The PDK used here is IHP SG13G2 with a modified .lib file: the timing, capacitance and power values were changed, while the .lef, .gds and wire RC files are unchanged. All results below are for the modified .lib, and differ from what the original PDK gives.

[config.mk]
export PLATFORM = ihp-sg13g2
export DESIGN_NAME = adder_bist
export DESIGN_NICKNAME = d
export VERILOG_FILES = /design/src/rtl/adder_bist.sv
export SDC_FILE = /design/constraint.sdc
export NUM_CORES = 1
export LEC_CHECK = 0
export BUFFER_PORTS_ARGS = -buffer_cell sg13g2_buf_4
export CAP_MARGIN = 0
export CORE_UTILIZATION = 55
export DETAILED_ROUTE_END_ITERATION = 6
export GPL_ROUTABILITY_DRIVEN = 1
export GPL_TIMING_DRIVEN = 0
export LIB_FILES = /design/modified/sg13g2_stdcell_typ_1p20V_25C.lib
export PLACE_DENSITY = 0.78
export SYNTH_ARGS = -nofsm -noshare
export SYNTH_HDL_FRONTEND = slang
export SYNTH_SLANG_ARGS = --single-unit
export TNS_END_PERCENT = 1
[constraint.sdc]
create_clock -name clk -period 2 [get_ports clk]
set_input_delay 0.6 -clock clk [delete_from_list [all_inputs] [get_ports clk]]
set_output_delay 0.6 -clock clk [all_outputs]
set_load 0.01 [all_outputs]
[src/rtl/adder_bist.sv]
// Exhaustive built-in self-test for a combinational adder.
// Walks every {a, b, cin} combination. Each vector is held for SETTLE cycles
// and then checked for one cycle against a full-width reference sum.
// The block records the number of mismatches and the first failing vector.
`timescale 1ns/1ps

module adder_bist #(
    parameter int unsigned WIDTH  = 4,
    parameter int unsigned SETTLE = 2
) (
    input  logic                 clk,
    input  logic                 rst_n,
    input  logic                 start,
    output logic [WIDTH-1:0]     dut_a,
    output logic [WIDTH-1:0]     dut_b,
    output logic                 dut_cin,
    input  logic [WIDTH-1:0]     dut_s,
    input  logic                 dut_cout,
    output logic                 busy,
    output logic                 done,
    output logic                 pass,
    output logic [15:0]          err_count,
    output logic [2*WIDTH:0]     first_fail
);

    localparam int unsigned VW = 2 * WIDTH + 1;

    // The wait counter is 4 bits wide because SETTLE is at most 15.
    localparam logic [3:0]    WaitLoad = 4'(SETTLE - 1);
    localparam logic [VW-1:0] VecLast  = {VW{1'b1}};
    localparam logic [15:0]   ErrMax   = 16'hFFFF;

    typedef enum logic [1:0] {
        StIdle   = 2'd0,
        StSettle = 2'd1,
        StCheck  = 2'd2,
        StDone   = 2'd3
    } state_e;

    state_e state_q, state_d;

    logic [VW-1:0] vec_q, vec_d;
    logic [3:0]    wait_q, wait_d;
    logic [15:0]   err_q, err_d;
    logic [VW-1:0] ff_q, ff_d;
    logic          done_q, done_d;
    logic          pass_q, pass_d;

    // Decoded FSM events shared by the next-state and datapath logic.
    logic          accept;
    logic          settle_end;
    logic          last_vec;
    logic          mismatch;
    logic [WIDTH:0] ref_sum;
    logic [WIDTH:0] got_sum;

    // Start is honoured only outside a run; while busy it is ignored.
    assign accept     = start && ((state_q == StIdle) || (state_q == StDone));
    assign settle_end = (state_q == StSettle) && (wait_q == 4'd0);
    assign last_vec   = (vec_q == VecLast);

    // Reference sum at WIDTH+1 bits so that the carry-out is checked as well.
    always_comb begin
        ref_sum = {1'b0, dut_a} + {1'b0, dut_b} + {{WIDTH{1'b0}}, dut_cin};
        got_sum = {dut_cout, dut_s};
        mismatch = (got_sum != ref_sum);
    end

    // State register.
    always_ff @(posedge clk or negedge rst_n) begin
        if (!rst_n) begin
            state_q <= StIdle;
        end else begin
            state_q <= state_d;
        end
    end

    // Next-state logic.
    always_comb begin
        state_d = state_q;
        unique case (state_q)
            StIdle: begin
                if (accept) begin
                    state_d = StSettle;
                end
            end
            StSettle: begin
                if (settle_end) begin
                    state_d = StCheck;
                end
            end
            StCheck: begin
                state_d = last_vec ? StDone : StSettle;
            end
            StDone: begin
                if (accept) begin
                    state_d = StSettle;
                end
            end
            default: state_d = StIdle;
        endcase
    end

    // Outputs: the vector is presented only while a run is in progress.
    always_comb begin
        dut_a   = '0;
        dut_b   = '0;
        dut_cin = 1'b0;
        busy    = 1'b0;
        unique case (state_q)
            StSettle, StCheck: begin
                {dut_a, dut_b, dut_cin} = vec_q;
                busy = 1'b1;
            end
            default: begin
                busy = 1'b0;
            end
        endcase
    end

    // Datapath next-state logic: vector walk, settle timer and result capture.
    always_comb begin
        vec_d  = vec_q;
        wait_d = wait_q;
        err_d  = err_q;
        ff_d   = ff_q;
        done_d = done_q;
        pass_d = pass_q;

        if (accept) begin
            vec_d  = '0;
            wait_d = WaitLoad;
            err_d  = '0;
            ff_d   = '0;
            done_d = 1'b0;
            pass_d = 1'b0;
        end else if ((state_q == StSettle) && !settle_end) begin
            wait_d = wait_q - 4'd1;
        end else if (state_q == StCheck) begin
            if (mismatch) begin
                // The first failure is captured while the count is still zero.
                if (err_q == 16'd0) begin
                    ff_d = vec_q;
                end
                if (err_q != ErrMax) begin
                    err_d = err_q + 16'd1;
                end
            end
            if (last_vec) begin
                // The verdict includes the comparison made in this same cycle.
                done_d = 1'b1;
                pass_d = (err_d == 16'd0);
            end else begin
                vec_d  = vec_q + VW'(1);
                wait_d = WaitLoad;
            end
        end
    end

    // Datapath registers; reset discards any partial run.
    always_ff @(posedge clk or negedge rst_n) begin
        if (!rst_n) begin
            vec_q  <= '0;
            wait_q <= '0;
            err_q  <= '0;
            ff_q   <= '0;
            done_q <= 1'b0;
            pass_q <= 1'b0;
        end else begin
            vec_q  <= vec_d;
            wait_q <= wait_d;
            err_q  <= err_d;
            ff_q   <= ff_d;
            done_q <= done_d;
            pass_q <= pass_d;
        end
    end

    assign done       = done_q;
    assign pass       = pass_q;
    assign err_count  = err_q;
    assign first_fail = ff_q;

endmodule

[ihp-sg13g2_excerpts/config.mk]
# From ihp-sg13g2/config.mk (excerpt)
# The design's config.mk overrides what is set with ?=.
export DONT_USE_CELLS += \
sg13g2_lgcp_1 \
sg13g2_sighold \
sg13g2_slgcp_1 \
sg13g2_dfrbp_2
export IO_PLACER_V ?= Metal2
export IO_PLACER_H ?= Metal3
export CORE_MARGIN ?= 17.5
export PLACE_DENSITY ?= 0.65
export MIN_ROUTING_LAYER    ?= Metal2
export MAX_ROUTING_LAYER    ?= Metal5
[ihp-sg13g2_excerpts/tech.lef]
# From ihp-sg13g2/lef/sg13g2_tech.lef (excerpt)
LAYER Metal1
  TYPE ROUTING ;
  DIRECTION HORIZONTAL ;
  PITCH 0.42 ;
  WIDTH 0.16 ;
END Metal1
LAYER Metal2
  TYPE ROUTING ;
  DIRECTION VERTICAL ;
  PITCH 0.48 ;
  WIDTH 0.20 ;
END Metal2
LAYER Metal3
  TYPE ROUTING ;
  DIRECTION HORIZONTAL ;
  PITCH 0.42 ;
  WIDTH 0.20 ;
END Metal3
LAYER Metal4
  TYPE ROUTING ;
  DIRECTION VERTICAL ;
  PITCH 0.48 ;
  WIDTH 0.20 ;
END Metal4
LAYER Metal5
  TYPE ROUTING ;
  DIRECTION HORIZONTAL ;
  PITCH 0.42 ;
  WIDTH 0.20 ;
END Metal5
# From ihp-sg13g2/lef/sg13g2_stdcell.lef (excerpt)
SITE CoreSite
  CLASS CORE ;
  SIZE 0.48 BY 3.78 ;
END CoreSite
[ihp-sg13g2_excerpts/setRC.tcl]
# From ihp-sg13g2/setRC.tcl (excerpt)
# kohm/um and pF/um, for estimates until the routed wires are extracted.
set_layer_rc -layer Metal2 -resistance 2.53519E-03 -capacitance 1.69121E-04
set_layer_rc -layer Metal3 -resistance 1.54329E-03 -capacitance 1.82832E-04
set_layer_rc -layer Metal4 -resistance 6.31424E-04 -capacitance 1.66454E-04
set_layer_rc -layer Metal5 -resistance 6.84051E-04 -capacitance 8.57431E-05
set_wire_rc -signal -resistance 2.07259E-03 -capacitance 1.73072E-04
set_wire_rc -clock -resistance 2.48603E-03 -capacitance 1.44812E-04
[ihp-sg13g2_excerpts/modified/cells.lib]
/* Modified .lib (not the original IHP SG13G2 values) */
/* An excerpt, not the whole library; the values are the modified ones that the flow read. Cells:
   for some kinds of gate, the type with the most instances after synthesis (run 1). It also covers
   part of the worst setup path after synthesis (run 1). Some of that path's arcs have their delay
   table, with only the index points near the path's slews and loads. Where several tables fit an
   arc's edges, the slowest sets its delay; tables that set no delay on this path are left out. The
   other tables are samples, cut to their first index points. Other cells, attributes and tables are
   omitted. */
/* /design/modified/sg13g2_stdcell_typ_1p20V_25C.lib (modified) */
library (sg13g2_stdcell_typ_1p20V_25C) {
  delay_model : table_lookup;
  capacitive_load_unit (1,pf);
  leakage_power_unit : "1pW";
  time_unit : "1ns";
  voltage_unit : "1V";
  nom_voltage : 1.2;
  power_lut_template (POWER_7x7ds1) {
    variable_1 : input_transition_time;
    variable_2 : total_output_net_capacitance;
  }
  lu_table_template (TIMING_DELAY_7x7ds1) {
    variable_1 : input_net_transition;
    variable_2 : total_output_net_capacitance;
  }
  power_lut_template (passive_POWER_7x1ds1) {
    variable_1 : input_transition_time;
  }
  cell (sg13g2_a21o_1) {
    area : 12.7008;
    pin (X) {
      direction : "output";
      function : "((A1*A2)+B1)";
      timing () {
        related_pin : "A2";
        timing_sense : positive_unate;
        timing_type : combinational;
        when : "!B1";
        cell_fall (TIMING_DELAY_7x7ds1) {
          index_1 ("0.0186, 0.0966, 0.174");
          index_2 ("0.001, 0.0234");
          values ( \
            "0.0603318, 0.0990198", \
            "0.0790824, 0.118165", \
            "0.0921318, 0.13204" \
          );
        }
      }
    }
    pin (A1) {
      direction : "input";
      capacitance : 0.002473;
    }
    pin (A2) {
      direction : "input";
      capacitance : 0.00255468;
    }
    pin (B1) {
      direction : "input";
      capacitance : 0.00239478;
    }
  }
  cell (sg13g2_a21oi_1) {
    area : 9.072;
    cell_leakage_power : 50.3699;
    pin (Y) {
      direction : "output";
      function : "!((A1*A2)+B1)";
      internal_power () {
        related_pin : "B1";
        rise_power (POWER_7x7ds1) {
          index_1 ("0.0186, 0.0966");
          index_2 ("0.001, 0.0234");
          values ( \
            "0.00176382, 0.00211574", \
            "0.00171707, 0.00192001" \
          );
        }
      }
    }
    pin (A1) {
      direction : "input";
      capacitance : 0.00274267;
    }
    pin (A2) {
      direction : "input";
      capacitance : 0.00277504;
    }
    pin (B1) {
      direction : "input";
      capacitance : 0.00261924;
    }
  }
  cell (sg13g2_and2_1) {
    area : 9.072;
    cell_leakage_power : 79.8138;
    pin (X) {
      direction : "output";
      function : "(A*B)";
    }
    pin (A) {
      direction : "input";
      capacitance : 0.00302565;
    }
    pin (B) {
      direction : "input";
      capacitance : 0.00301798;
    }
  }
  cell (sg13g2_and2_2) {
    area : 10.8864;
    pin (X) {
      direction : "output";
      function : "(A*B)";
      timing () {
        related_pin : "B";
        timing_sense : positive_unate;
        timing_type : combinational;
        cell_fall (TIMING_DELAY_7x7ds1) {
          index_1 ("0.0186, 0.0966, 0.174");
          index_2 ("0.001, 0.0468, 0.078");
          values ( \
            "0.0595976, 0.111337, 0.139766", \
            "0.0913168, 0.14375, 0.172209", \
            "0.113783, 0.167842, 0.196401" \
          );
        }
      }
    }
    pin (A) {
      direction : "input";
      capacitance : 0.00302098;
    }
    pin (B) {
      direction : "input";
      capacitance : 0.00303833;
    }
  }
  cell (sg13g2_buf_1) {
    area : 7.2576;
    cell_leakage_power : 57.3648;
    pin (X) {
      direction : "output";
      function : "A";
    }
    pin (A) {
      direction : "input";
      capacitance : 0.00181071;
    }
  }
  cell (sg13g2_buf_8) {
    area : 23.5872;
    pin (X) {
      direction : "output";
      function : "A";
      timing () {
        related_pin : "A";
        timing_sense : positive_unate;
        timing_type : combinational;
        cell_rise (TIMING_DELAY_7x7ds1) {
          index_1 ("0.0966, 0.174");
          index_2 ("0.001, 0.1872, 0.312");
          values ( \
            "0.0693221, 0.124094, 0.156446", \
            "0.0875242, 0.143749, 0.176031" \
          );
        }
      }
    }
    pin (A) {
      direction : "input";
      capacitance : 0.00685262;
    }
  }
  cell (sg13g2_dfrbpq_1) {
    area : 48.9888;
    cell_leakage_power : 250.153;
    pin (Q) {
      direction : "output";
      function : "IQ";
      timing () {
        related_pin : "CLK";
        timing_sense : non_unate;
        timing_type : rising_edge;
        cell_rise (TIMING_DELAY_7x7ds1) {
          index_1 ("0.0186, 0.0966");
          index_2 ("0.001, 0.0234");
          values ( \
            "0.139118, 0.197185", \
            "0.172556, 0.231135" \
          );
        }
      }
    }
    pin (CLK) {
      direction : "input";
      capacitance : 0.00307434;
      internal_power () {
        rise_power (passive_POWER_7x1ds1) {
          index_1 ("0.0186, 0.0966");
          values ( \
            "0.0133666, 0.0128992" \
          );
        }
      }
    }
    pin (D) {
      direction : "input";
      capacitance : 0.00157578;
    }
    pin (RESET_B) {
      direction : "input";
      capacitance : 0.00564619;
    }
    ff (IQ,IQN) {
      clear : "RESET_B'";
      clocked_on : "CLK";
      next_state : "D";
    }
  }
  cell (sg13g2_inv_1) {
    area : 5.4432;
    cell_leakage_power : 40.322;
    pin (Y) {
      direction : "output";
      function : "!(A)";
      timing () {
        related_pin : "A";
        timing_sense : negative_unate;
        timing_type : combinational;
        cell_rise (TIMING_DELAY_7x7ds1) {
          index_1 ("0.0186, 0.0966");
          index_2 ("0.001, 0.0234");
          values ( \
            "0.0178913, 0.0738603", \
            "0.0346551, 0.11082" \
          );
        }
      }
    }
    pin (A) {
      direction : "input";
      capacitance : 0.00324022;
    }
  }
  cell (sg13g2_mux2_1) {
    area : 18.144;
    cell_leakage_power : 221.705;
    pin (X) {
      direction : "output";
      function : "(!S*A0)+(S*A1)";
      timing () {
        related_pin : "S";
        timing_sense : positive_unate;
        timing_type : combinational;
        when : "(!A0 * A1)";
        cell_fall (TIMING_DELAY_7x7ds1) {
          index_1 ("0.0186, 0.0966, 0.174");
          index_2 ("0.001, 0.0234, 0.039");
          values ( \
            "0.0606094, 0.0974977, 0.117704", \
            "0.0776832, 0.114699, 0.135113", \
            "0.0899853, 0.127754, 0.148285" \
          );
        }
      }
      timing () {
        related_pin : "S";
        timing_sense : negative_unate;
        timing_type : combinational;
        when : "(A0 * !A1)";
        cell_fall (TIMING_DELAY_7x7ds1) {
          index_1 ("0.0186, 0.0966");
          index_2 ("0.001, 0.0234");
          values ( \
            "0.0776199, 0.114623", \
            "0.0963155, 0.133278" \
          );
        }
      }
    }
    pin (A0) {
      direction : "input";
      capacitance : 0.00247469;
    }
    pin (A1) {
      direction : "input";
      capacitance : 0.0025673;
    }
    pin (S) {
      direction : "input";
      capacitance : 0.00449478;
    }
  }
  cell (sg13g2_nand2_1) {
    area : 7.2576;
    cell_leakage_power : 61.7467;
    pin (Y) {
      direction : "output";
      function : "!(A*B)";
      timing () {
        related_pin : "A";
        timing_sense : negative_unate;
        timing_type : combinational;
        cell_rise (TIMING_DELAY_7x7ds1) {
          index_1 ("0.0186, 0.0966, 0.174");
          index_2 ("0.001, 0.0234");
          values ( \
            "0.0120405, 0.046036", \
            "0.023164, 0.0686419", \
            "0.028715, 0.0865532" \
          );
        }
      }
    }
    pin (A) {
      direction : "input";
      capacitance : 0.00323224;
    }
    pin (B) {
      direction : "input";
      capacitance : 0.00333549;
    }
  }
  cell (sg13g2_nor2_1) {
    area : 7.2576;
    cell_leakage_power : 61.3634;
    pin (Y) {
      direction : "output";
      function : "!(A+B)";
      timing () {
        related_pin : "A";
        timing_sense : negative_unate;
        timing_type : combinational;
        cell_rise (TIMING_DELAY_7x7ds1) {
          index_1 ("0.0186, 0.0966, 0.174");
          index_2 ("0.001, 0.0234");
          values ( \
            "0.0314609, 0.129688", \
            "0.049208, 0.15303", \
            "0.058851, 0.173397" \
          );
        }
      }
    }
    pin (A) {
      direction : "input";
      capacitance : 0.00261498;
    }
    pin (B) {
      direction : "input";
      capacitance : 0.00251039;
    }
  }
  cell (sg13g2_o21ai_1) {
    area : 9.072;
    cell_leakage_power : 116.509;
    pin (Y) {
      direction : "output";
      function : "!((A1+A2)*B1)";
      timing () {
        related_pin : "A1";
        timing_sense : negative_unate;
        timing_type : combinational;
        cell_rise (TIMING_DELAY_7x7ds1) {
          index_1 ("0.0186, 0.0966, 0.174");
          index_2 ("0.001, 0.0234, 0.039");
          values ( \
            "0.0427786, 0.143121, 0.21183", \
            "0.0610229, 0.16386, 0.23275", \
            "0.0728858, 0.18161, 0.250751" \
          );
        }
      }
      internal_power () {
        related_pin : "B1";
        rise_power (POWER_7x7ds1) {
          index_1 ("0.0186, 0.0966, 0.174");
          index_2 ("0.001, 0.0234");
          values ( \
            "0.0025029, 0.00326191", \
            "0.00227624, 0.00291308", \
            "0.00249538, 0.00269929" \
          );
        }
      }
    }
    pin (A1) {
      direction : "input";
      capacitance : 0.00411329;
    }
    pin (A2) {
      direction : "input";
      capacitance : 0.00407553;
    }
    pin (B1) {
      direction : "input";
      capacitance : 0.00391575;
    }
  }
  cell (sg13g2_or2_1) {
    area : 9.072;
    cell_leakage_power : 110.299;
    pin (X) {
      direction : "output";
      function : "(A+B)";
    }
    pin (A) {
      direction : "input";
      capacitance : 0.00249344;
    }
    pin (B) {
      direction : "input";
      capacitance : 0.00232009;
    }
  }
  cell (sg13g2_or3_1) {
    area : 12.7008;
    pin (X) {
      direction : "output";
      function : "(A+B+C)";
      timing () {
        related_pin : "A";
        timing_sense : positive_unate;
        timing_type : combinational;
        cell_fall (TIMING_DELAY_7x7ds1) {
          index_1 ("0.0186, 0.0966, 0.174");
          index_2 ("0.001, 0.0234");
          values ( \
            "0.11435, 0.178802", \
            "0.137577, 0.202162", \
            "0.153791, 0.219394" \
          );
        }
      }
    }
    pin (A) {
      direction : "input";
      capacitance : 0.00262017;
    }
    pin (B) {
      direction : "input";
      capacitance : 0.00255291;
    }
    pin (C) {
      direction : "input";
      capacitance : 0.00242711;
    }
  }
  cell (sg13g2_xnor2_1) {
    area : 14.5152;
    cell_leakage_power : 91.5405;
    pin (Y) {
      direction : "output";
      function : "!(A^B)";
      timing () {
        related_pin : "A";
        timing_sense : non_unate;
        timing_type : combinational;
        cell_rise (TIMING_DELAY_7x7ds1) {
          index_1 ("0.0186, 0.0966, 0.174");
          index_2 ("0.001, 0.0234, 0.039");
          values ( \
            "0.0304618, 0.104392, 0.154754", \
            "0.0458852, 0.122406, 0.172972", \
            "0.0554664, 0.137966, 0.188968" \
          );
        }
      }
    }
    pin (A) {
      direction : "input";
      capacitance : 0.00618397;
    }
    pin (B) {
      direction : "input";
      capacitance : 0.00559714;
    }
  }
}
(results with the modified .lib)
The excerpt's cells in the synthesized netlist (run 1)
cells by type
  library cell                   number  area of all instances (um2)
  dfrbpq_1                       42      2057.5
  nand2_1                        29      210.5
  a21oi_1                        28      254.0
  o21ai_1                        27      244.9
  inv_1                          24      130.6
  nor2_1                         23      166.9
  and2_1                         22      199.6
  buf_1                          16      116.1
  or2_1                          9       81.6
  xnor2_1                        8       116.1
  mux2_1                         6       108.9
  or3_1                          5       63.5
  buf_8                          4       94.3
  a21o_1                         2       25.4
  and2_2                         1       10.9
  types not in the excerpt (17)  116     1367.8
  all cells                      362     5248.8

Worst setup path after synthesis (run 1), arc by arc
Ideal clock, no wire load.

launch
  path type = input -> register
  input arrival = 0.6000 ns

arc by arc
  library cell  pins   transitions  input transition (ns)  fanout  load capacitance (pF)  arc delay (ns)
  or3_1         A->X   fall->fall   0.0000                 2       0.0057                 0.1223
  and2_2        B->X   fall->fall   0.0366                 5       0.0169                 0.0850
  mux2_1        S->X   fall->fall   0.0334                 2       0.0052                 0.0708
  a21o_1        A2->X  fall->fall   0.0234                 1       0.0027                 0.0644
  a221oi_1      B1->Y  fall->rise   0.0165                 3       0.0165                 0.1401
  buf_8         A->X   rise->rise   0.1631                 10      0.0287                 0.0933
  mux2_1        S->X   rise->fall   0.0254                 1       0.0027                 0.0820
  a221oi_1      A2->Y  fall->rise   0.0193                 1       0.0016                 0.0744

end of the path
  arrival time = 1.3323 ns
  required time = 1.8872 ns
  slack = 0.5549 ns

(results with the modified .lib)
==> qor.log, run 1 <==
[floorplan] number of top-level pins 45
[sta] setup tns final 0 ns
[cts] CTS buffer count 9
[global_routing] vias in the first global route 2908
[sta] number of setup violations in the final report 0
[detailed_routing] first drt pass iteration count 4
[detailed_routing] Antenna Violating Nets Remaining 0
[floorplan] die height 132.7 um
[yosys] mean cell area of the mapped netlist 14.50 sq um
[cts] number of clock sinks seen by CTS 42
[setup_path] CP endpoint kind register
[cts] clock slew seen by the registers of the worst setup and hold paths 0.04 ns
[cts] CTS HTree Levels 3
[sta] fmax 577.9 MHz
[cts] buffers inserted during post-CTS setup optimization 0
[sta] pins over their fanout limit 0
[yosys] Compound-Gate Fraction of Synth Area 15.10%
[yosys] post-synthesis simple-gate area fraction 32.08%
[sta] fin. max-slew vios 0
[outcome] result of the run completed
[floorplan] effective utilization at floorplan 57.29%
[setup_path] signal arrival time at the worst endpoint 1.78 ns
[placed_design] input/output buffers 44
[detailed_routing] drt initial violations 223
[sta] count of final hold-check violations 0
[sta] final critical-path setup slack 0.2695 ns
[yosys] number of cells produced by synthesis 362
[sta] relative slew slack 86.82%
[global_routing] largest net degree at the start of global routing 9
[yosys] synthesized-area fraction occupied by xor and xnor cells 4.425%
[sta] worst hold slack across all endpoints 0.2398 ns
[cts] Post-CTS Hold Fix Bufs 0
[layout] layout filler cell count 468
[layout] ratio of cells with drive above 1 in the final layout 14.71%
[layout] layout overhead on the synthesized area 18.18%
[yosys] count of distinct cell types in the synthesized netlist 32
[detailed_routing] ratio of routed vias to standard cells 6.606
[yosys] portion of the post-synthesis area used by sequential elements 39.20%
[layout] final core area utilization 67.70%
[sta] crit share post-route 86.53%
[pwr] Static Leakage 148.9 nW
[detailed_routing] wire length per cell after detailed routing 25.57 um
[global_routing] remaining global-route overflow 0
[detailed_routing] # DRC 0
[layout] number of nets in the finished design 446
[floorplan] number of standard-cell rows in the floorplan 25
[yosys] count of state elements after synthesis 42
[pwr] ratio of total power to cell area 467.6 nW/um^2
[yosys] net count after synthesis 370
[setup_path] kind of critical path in -> reg
[setup_path] critical path launch point type input pin
[floorplan] die footprint 17610 sq um
[sta] final period demand of the worst path 1.731 ns
[cts] Resized Gates After CTS 0
[setup_path] data required time at the worst endpoint 2.05 ns
[floorplan] area of the core 9163 sq um
[setup_path] CP Max Fanout 8
[floorplan] number of tap cells added at floorplan 0
[pwr] Peak supply drop 5.701 mV
[yosys] yosys warns 1
[cts] clock latency on the worst-skew pair 0.16 ns
[cts] number of buffers on the longest clock path 2
[sta] worst setup skew after layout 0.003730 ns
[global_routing] global-route wire length before repair 18210 um
[detailed_routing] total via count after detailed routing 2920
[cts] cell at the root of the clock tree buf_4
[sta] setup repair after global routing missed its margin false
[global_routing] global-route total usage across every layer 9.149%
[detailed_routing] aggregate routed wire length 11300 um
[layout] Antenna Cells 0
[worst_hold_path] HP Class reg -> reg
[cts] TritonCTS clock tree done
[floorplan] horizontal die dimension 132.7 um
[placed_design] Post-Place Worst Slack 0.09512 ns
[flow_run] max cap viols 0
[yosys] mux cell area share after synthesis 2.074%
[placed_design] DPL Wire Length 9057 um
[yosys] combinational family with the most area after synthesis simple AND/OR/NAND/NOR gates
[sta] Worst Max-Slew Pin Slew 0.3304 ns
[global_routing] antenna violations before repair 0
[placed_design] final weighted congestion of routability-driven global placement 0.4840
[yosys] netlist area before placement 5249 sq um
[cell type report]
type                       count  area [sq um]  share of cell area [%]
multi-input combinational    273          2818                   45.42
sequential                    42          2058                   33.17
timing repair buffer          65         791.1                   12.75
buffer                        23         243.1                   3.919
clock buffer                   9         130.6                   2.106
inverter                      24         130.6                   2.106
clock inverter                 6         32.66                  0.5265
[worst paths after layout]
check	cells past startpoint	startpoint	slack (ns)	end
max	13	dut_s[0]	0.27	err_count[9]
min	1	wait_q[3]	0.24	wait_q[3]
max reg2reg	14	state_q[0]	0.28	err_count[9]
min reg2reg	1	wait_q[3]	0.24	wait_q[3]
max in group asynchronous	4	rst_n	0.83	wait_q[1]
min in group asynchronous	2	rst_n	0.76	err_count[6]
[flip-flops by register name (all words and copies together) (netlist names)]
register / count
vec_q: 9
wait_q: 4
done: 1
pass: 1
state_q: 2
first_fail: 9
err_count: 16
[cell usage after synthesis]
library cell  instances  area, sq um
nand2b_1              5        45.36
nand4_1               8        87.09
nand2_1              29        210.5
a22oi_1               6        65.09
xor2_1                8        116.1
inv_1                24        130.6
nor4_1                9        97.98
nand3b_1              7        88.91
mux2_1                6        108.9
or4_1                 7        101.6
and2_2                1        10.89
or3_1                 5        63.50
xnor2_1               8        116.1
nor2_1               23        166.9
and3_2                2        25.40
buf_2                 2        18.14
a221oi_1             14        203.2
nor4_2                2        43.55
o21ai_1              27        244.9
a21oi_1              28        254.0
and4_1                5        72.58
nand3_1              13        117.9
buf_1                16        116.1
a21o_1                2        25.40
dfrbpq_1             42         2058
nor3_1               11        99.79
nor2b_1               9        81.65
buf_4                 1        14.52
or2_1                 9        81.65
and2_1               22        199.6
and3_1                7        88.91
buf_8                 4        94.35
[worst max-delay path: stages]
cell	delay, ns
buf_4	0.05
nor4_1	0.12
a21oi_1	0.06
o21ai_1	0.03
and3_1	0.12
inv_1	0.04
a221oi_1	0.20
buf_8	0.10
buf_1	0.14
buf_8	0.09
buf_1	0.12
nor3_1	0.05
a221oi_1	0.06
[kinds of logic (layout without fill, tap and decap cells)]
group	count (synthesis)	in the layout
simple gates	174	174
compound gates	77	77
buf+inv	47	127
flops	42	42
xor+xnor	16	16
mux	6	6
[per-layer routing]
layer | GRT usage [%] | up-vias | wire, um
Metal5 | 0 | - | 50
Metal4 | 0.4286 | 6 | 694
Metal3 | 14.49 | 113 | 5016
Metal2 | 22.72 | 1326 | 5542
Metal1 | - | 1475 | -
[cell usage in the layout (no fill, tap or decap), drive strengths merged]
master,Yosys,final
nand2b,5,5
nand3,13,13
a21o,2,2
a21oi,28,28
nand3b,7,7
dfrbpq,42,42
mux2,6,6
buf,23,97
and4,5,5
a221oi,14,14
a22oi,6,6
or4,7,7
and3,9,9
nand4,8,8
and2,23,23
o21ai,27,27
nand2,29,29
nor4,11,11
or2,9,9
xnor2,8,8
or3,5,5
xor2,8,8
nor2b,9,9
nor3,11,11
inv,24,30
nor2,23,23
[through the flow]
stage               std cells  total power, W  area [sq um]
finish                    442        0.002901          6203
global route              442        0.003053          6203
CTS                       442        0.002918          6203
detailed placement        427        0.002548          6040
global placement          406        0.002475          5888
floorplan                 362        0.002211          5249
[power by group]
group	switching [W]	internal (W)
combinational	0.000555	0.000366
clock	0.000201	0.000165
sequential	0.0000505	0.00156
total	0.000806	0.00209
No activity file was read; power rests on OpenSTA's default activity.
==> inputs of run 2 (changes only) <==
SETUP_SLACK_MARGIN = 0.4   (was not set)
SLEW_MARGIN = 20   (was not set)
(results with the modified .lib)
==> qor.log, run 2 (same netlist as run 1, synthesis figures left out) <==
[outcome] result of the run completed
[sta] worst setup skew after layout 0.003503 ns [-0.0002267 ns]
[pwr] ratio of total power to cell area 469.2 nW/um^2 [+0.34%]
[floorplan] die footprint 17610 sq um [unchanged]
[layout] ratio of cells with drive above 1 in the final layout 15.81% [+1.1 points]
[detailed_routing] wire length per cell after detailed routing 25.56 um [about the same]
[floorplan] area of the core 9163 sq um [unchanged]
[detailed_routing] total via count after detailed routing 2988 [+2.3%]
[setup_path] buffer and inverter count on the worst path 4 [-2]
[sta] final critical-path setup slack 0.4639 ns [+0.1944 ns]
[setup_path] Worst path top cell family by delay buffers and inverters
[layout] final core area utilization 68.44% [+0.73 points]
[sta] number of setup violations in the final report 0 [unchanged]
[pwr] design internal power 0.002120 W [+1.2%]
[sta] count of final hold-check violations 0 [unchanged]
[global_routing] global-route wire length before repair 18340 um [+0.71%]
[sta] fmax 651.0 MHz [+13%]
[setup_path] CP Cell Sequence xnor2_1 > inv_1 > buf_2 > buf_1 > and2_1 > buf_4
[placed_design] instance area at placement 6040 sq um [unchanged]
[floorplan] die height 132.7 um [unchanged]
[sta] Worst Max-Slew Pin Slew 0.3496 ns [+0.01920 ns]
[placed_design] final weighted congestion of routability-driven global placement 0.4840 [unchanged]
[layout] max FFs per register 16 [unchanged]
[cts] Post-CTS Hold Fix Bufs 0 [unchanged]
[cts] CTS HTree Levels 3 [unchanged]
[setup_path] data required time at the worst endpoint 1.40 ns [-0.65 ns]
[global_routing] vias in the first global route 2942 [+1.2%]
[sta] final period demand of the worst path 1.536 ns [-0.1944 ns]
[setup_path] CP Max Fanout 8 [unchanged]
[global_routing] antenna violations before repair 0 [unchanged]
[layout] number of nets in the finished design 453 [+1.6%]
[global_routing] remaining global-route overflow 0 [unchanged]
[cts] CTS buffer count 9 [unchanged]
[cts] number of clock sinks seen by CTS 42 [unchanged]
[floorplan] number of standard-cell rows in the floorplan 25 [unchanged]
[layout] layout overhead on the synthesized area 19.46%
[detailed_routing] ratio of routed vias to standard cells 6.655 [+0.73%]
[setup_path] signal arrival time at the worst endpoint 0.94 ns [-0.84 ns]
[cts] clock slew seen by the registers of the worst setup and hold paths 0.03 ns [about the same]
[pwr] net switching power 0.0008217 W [+1.9%]
[sta] crit share post-route 76.81% [-9.7 points]
[floorplan] number of top-level pins 45 [unchanged]
[detailed_routing] # DRC 0 [unchanged]
[sta] setup tns final 0 ns [unchanged]
[global_routing] largest net degree at the start of global routing 9 [unchanged]
[pwr] Clk network pwr share 12.4% [-0.2 points]
[global_routing] global-route total usage across every layer 9.207% [+0.058 points]
[placed_design] input/output buffers 44 [unchanged]
[layout] most common cell after layout, fill and taps aside buf_4
[detailed_routing] aggregate routed wire length 11480 um [+1.5%]
[floorplan] number of tap cells added at floorplan 0 [unchanged]
[pwr] Static Leakage 146.7 nW [-1.5%]
[sta] fin. max-slew vios 0 [unchanged]
[detailed_routing] Antenna Violating Nets Remaining 0 [unchanged]
[pwr] fraction of power consumed by combinational cells 32.7% [+1.0 points]
[pwr] Peak supply drop 5.685 mV [-0.27%]
[sta] relative slew slack 86.06% [-0.77 points]
[sta] setup repair after global routing missed its margin true
[layout] post-layout instance area 6271 sq um [+1.1%]
[worst_hold_path] HP Class reg -> reg
[setup_path] slowest CP cell dfrbpq_1
[pwr] total power 0.002942 W [+1.4%]
[floorplan] horizontal die dimension 132.7 um [unchanged]
[setup_path] CP endpoint kind output port
[cts] number of buffers on the longest clock path 2 [unchanged]
[setup_path] kind of critical path reg -> out
[pwr] Sw Share 27.93% [+0.14 points]
[detailed_routing] first drt pass iteration count 5 [+1]
[sta] pins over their fanout limit 0 [unchanged]
[pwr] Flop pwr share 54.9% [-0.7 points]
[flow_run] max cap viols 0 [unchanged]
[cts] clock latency on the worst-skew pair 0.16 ns [about the same]
[cts] cell at the root of the clock tree buf_4
[cts] TritonCTS clock tree done
[setup_path] Max stage delay on crit path 0.21 ns [about the same]
[detailed_routing] drt initial violations 208 [-6.7%]
[layout] highest-count cells in the layout ignoring fill and taps buf_4, dfrbpq_1, buf_1
[setup_path] critical path launch point type register
[placed_design] DPL Wire Length 9057 um [unchanged]
[floorplan] effective utilization at floorplan 57.29% [unchanged]
[placed_design] Post-Place Worst Slack 0.09512 ns [unchanged]
[layout] Antenna Cells 0 [unchanged]
-- run 2: power by group through the flow --
stage | Combinational, W | Clock, W | Sequential (W)
finish | 0.000961 | 0.000366 | 0.00161
global route | 0.00106 | 0.000414 | 0.00162
CTS | 0.000926 | 0.000378 | 0.00161
detailed placement | 0.000919 | 0 | 0.00163
global placement | 0.000851 | 0 | 0.00162
floorplan | 0.000589 | 0 | 0.00162
-- run 2: path summary, 6_finish.rpt --
kind / slack [ns] / depth (start not counted) / endpoint / from
max in group asynchronous: 0.81 / 4 / wait_q[1] / rst_n
min in group asynchronous: 0.77 / 2 / err_count[6] / rst_n
worst max register to register: 0.50 / 15 / err_count[13] / state_q[0]
worst min-delay path: 0.24 / 1 / wait_q[3] / wait_q[3]
worst min register to register: 0.24 / 1 / wait_q[3] / wait_q[3]
worst max-delay path: 0.46 / 6 / dut_b[3] / state_q[0]
-- run 2: timing repair --
item / 4_1_cts / 5_1_grt
resized for setup: 1 / 4
setup buffers: 2 / 5
pin swaps: 1 / 1
endpoints found under the setup margin: 12 / 28
-- run 2: worst register-to-register path, stage delays in order, from the launching register on --
cell      delay, ns
dfrbpq_1       0.21
xnor2_1        0.17
inv_1          0.09
buf_2          0.07
buf_1          0.10
nand2_1        0.04
a221oi_1       0.03
nor3_1         0.11
a221oi_1       0.06
buf_2          0.07
buf_8          0.05
buf_2          0.09
buf_8          0.07
buf_2          0.09
nor4_1         0.12
a221oi_1       0.03
-- run 2: area by class of cell --
cell class	count	area [sq um]
Sequential cell	42	2058
Multi-Input combinational cell	273	2825
Timing Repair Buffer	72	851.0
Clock buffer	9	130.6
Fill cell	464	2892
Buffer	23	243.1
Clock inverter	6	32.66
Inverter	24	130.6
-- run 2: layer usage --
| layer | up-vias | global-route usage, % | wire length, um |
|---|---|---|---|
| Metal1 | 1489 | - | - |
| Metal2 | 1360 | 22.82 | 5657 |
| Metal3 | 137 | 14.53 | 5064 |
| Metal5 | - | 0 | 35 |
| Metal4 | 2 | 0.5358 | 719 |
-- run 2: through the flow --
step	hold WS (ns)	cells
3_5_place_dp	0.2296	427
6_report	0.2388	449
2_1_floorplan	0.2198	362
4_1_cts	0.2379	444
5_1_grt	0.2451	449
3_3_place_gp	0.2283	406
==> inputs of run 3 (changes only) <==
CORE_UTILIZATION = 53   (was 55)
clock period = 1.4 ns   (was 2 ns; I/O delays follow)
(results with the modified .lib)
==> qor.log, run 3 (same netlist as run 1, synthesis figures left out) <==
[cts] clock slew seen by the registers of the worst setup and hold paths 0.03 ns [about the same]
[layout] ratio of cells with drive above 1 in the final layout 19.87% [+4.1 points]
[detailed_routing] total via count after detailed routing 3060 [+2.4%]
[detailed_routing] wire length per cell after detailed routing 26.76 um [+4.7%]
[floorplan] number of standard-cell rows in the floorplan 25 [unchanged]
[layout] Antenna Cells 0 [unchanged]
[layout] layout filler cell count 445 [-4.1%]
[cts] cell at the root of the clock tree buf_4
[cts] clock latency on the worst-skew pair 0.16 ns [about the same]
[pwr] ratio of total power to cell area 655.9 nW/um^2 [+40%]
[pwr] Peak supply drop 8.823 mV [+55%]
[setup_path] data required time at the worst endpoint 1.44 ns [+0.04 ns]
[detailed_routing] routed length on Metal3 5428 um [+7.2%]
[detailed_routing] aggregate routed wire length 12390 um [+8.0%]
[floorplan] effective utilization at floorplan 56.17% [-1.1 points]
[global_routing] largest net degree at the start of global routing 9 [unchanged]
[cts] CTS HTree Levels 3 [unchanged]
[setup_path] critical path launch point type register
[setup_path] end point of the critical path err_count[5]
[setup_path] start point of the critical path state_q[1]
[layout] max FFs per register 16 [unchanged]
[flow_run] max cap viols 0 [unchanged]
[detailed_routing] ratio of routed vias to standard cells 6.609 [-0.69%]
[global_routing] vias in the first global route 2999 [+1.9%]
[layout] footprint of the multi-input gates 2878 sq um [+1.9%]
[setup_path] CP Cell Sequence buf_8 > xnor2_1 > buf_2 > o21ai_1 > and2_2 > mux2_1 > a21o_1 > a221oi_1 > buf_2 > buf_8 > buf_16 > buf_16 > nor3_2 > a221oi_1
[layout] layout overhead on the synthesized area 27.31%
[detailed_routing] first drt pass iteration count 4 [-1]
[global_routing] antenna violations before repair 0 [unchanged]
[setup_path] Max stage delay on crit path 0.16 ns [-0.05 ns]
[cts] CTS buffer count 9 [unchanged]
[sta] pins over their fanout limit 0 [unchanged]
[detailed_routing] highest metal used Metal5
[sta] fin. max-slew vios 0 [unchanged]
[global_routing] global-route wire length before repair 19440 um [+6.0%]
[floorplan] die height 134.5 um [+1.4%]
[setup_path] CP Max Fanout 8 [unchanged]
[detailed_routing] Antenna Violating Nets Remaining 0 [unchanged]
[sta] Worst Max-Slew Pin Slew 0.3865 ns [+0.03697 ns]
[setup_path] cell depth of the worst flop-to-flop path 14 [-1]
[detailed_routing] # DRC 0 [unchanged]
[outcome] result of the run completed
[placed_design] input/output buffers 44 [unchanged]
[sta] relative slew slack 84.58% [-1.5 points]
[global_routing] global-route total usage across every layer 9.520% [+0.31 points]
[floorplan] horizontal die dimension 134.5 um [+1.4%]
[sta] number of setup violations in the final report 0 [unchanged]
[setup_path] Reg-to-Reg Start state_q[1]
[sta] worst setup skew after layout 0.005737 ns [+0.002234 ns]
[layout] Sequential cell area 2059 sq um [about the same]
[sta] final period demand of the worst path 1.329 ns
[floorplan] die footprint 18100 sq um [+2.8%]
[setup_path] slowest CP cell dfrbpq_1
[pwr] total power 0.004383 W [+49%]
[setup_path] slack of the worst reg-to-reg path 0.07 ns [-0.43 ns]
[worst_hold_path] HP Class reg -> reg
[placed_design] final weighted congestion of routability-driven global placement 0.4848 [+0.17%]
[layout] highest-count cells in the layout ignoring fill and taps buf_4, dfrbpq_1, buf_1
[detailed_routing] Metal2 wire length 6290 um [+11%]
[global_routing] remaining global-route overflow 0 [unchanged]
[floorplan] number of top-level pins 45 [unchanged]
[cts] number of clock sinks seen by CTS 42 [unchanged]
[pwr] Static Leakage 143.3 nW [-2.3%]
[sta] setup repair after global routing missed its margin true
[cts] TritonCTS clock tree done
[floorplan] area of the core 9344 sq um [+2.0%]
[setup_path] CP endpoint kind register
[layout] number of nets in the finished design 467 [+3.1%]
[sta] setup tns final 0 ns [unchanged]
[setup_path] endpoint of the most critical register-to-register path err_count[5]
[sta] crit share post-route 94.94%
[cts] number of buffers on the longest clock path 2 [unchanged]
[sta] fmax 752.3 MHz
[detailed_routing] drt initial violations 264 [+27%]
[layout] most common cell after layout, fill and taps aside buf_4
[sta] count of final hold-check violations 0 [unchanged]
[setup_path] kind of critical path reg -> reg
[floorplan] number of tap cells added at floorplan 0 [unchanged]
[placed_design] DPL Wire Length 9008 um [-0.54%]
[setup_path] signal arrival time at the worst endpoint 1.37 ns [+0.43 ns]
[detailed_routing] Routed Metal4 length 651 um [-9.5%]
==> run 3: repair_timing <==
item	CTS	global route
endpoints found under the setup margin	49	66
pin swaps	13	7
resized for setup	41	5
setup buffers	16	5
hold buffers	0	0
==> run 3: worst min-delay path by stage <==
stage	end	cells after the start	from	slack, ns
2_1_floorplan	wait_q[3]	1	wait_q[3]	0.22
3_3_place_gp	wait_q[3]	1	wait_q[3]	0.23
3_5_place_dp	wait_q[3]	1	wait_q[3]	0.23
4_1_cts	wait_q[3]	1	wait_q[3]	0.24
5_1_grt	wait_q[3]	1	wait_q[3]	0.25
6_report	wait_q[3]	1	wait_q[3]	0.24
==> run 3: where the power goes <==
group          switching, W  internal [W]
combinational      0.000880      0.000651
sequential        0.0000779       0.00224
clock              0.000301      0.000236
total               0.00126       0.00312
==> run 3: stage by stage <==
step | hold WS [ns] | worst slack [ns] | util [%] | instances | area (sq um)
floorplan | 0.2198 | 0.1584 | - | 362 | 5249
global placement | 0.2284 | -0.03563 | 63.01 | 406 | 5888
detailed placement | 0.2306 | -0.3696 | 64.64 | 427 | 6040
CTS | 0.2406 | 0.1281 | 70.64 | 458 | 6601
global route | 0.2459 | -0.003218 | 71.51 | 463 | 6682
finish | 0.2390 | 0.07079 | 71.51 | 463 | 6682
==> run 3: critical path, delay by kind of cell, from the launching register on <==
family	cells	cell delay [ns]
muxes	1	0.09
DFF	1	0.16
buffers and inverters	6	0.39
AOI/OAI and AO/OA	4	0.33
and+or+nand+nor	2	0.13
xor gates and xnor gates	1	0.11
==> run 3: area by class of cell <==
class                           instances  area share [%]
Timing Repair Buffer                   86           17.13
Clock inverter                          6          0.4887
Multi-Input combinational cell        273           43.06
Clock buffer                            9           1.955
Sequential cell                        42           30.82
Buffer                                 23           4.561
Inverter                               24           1.982
==> run 3: routing by layer <==
| metal | up-vias | track usage (%) |
|---|---|---|
| Metal4 | 2 | 0.1038 |
| Metal2 | 1418 | 24.38 |
| Metal5 | - | 0 |
| Metal3 | 119 | 14.73 |
| Metal1 | 1521 | - |
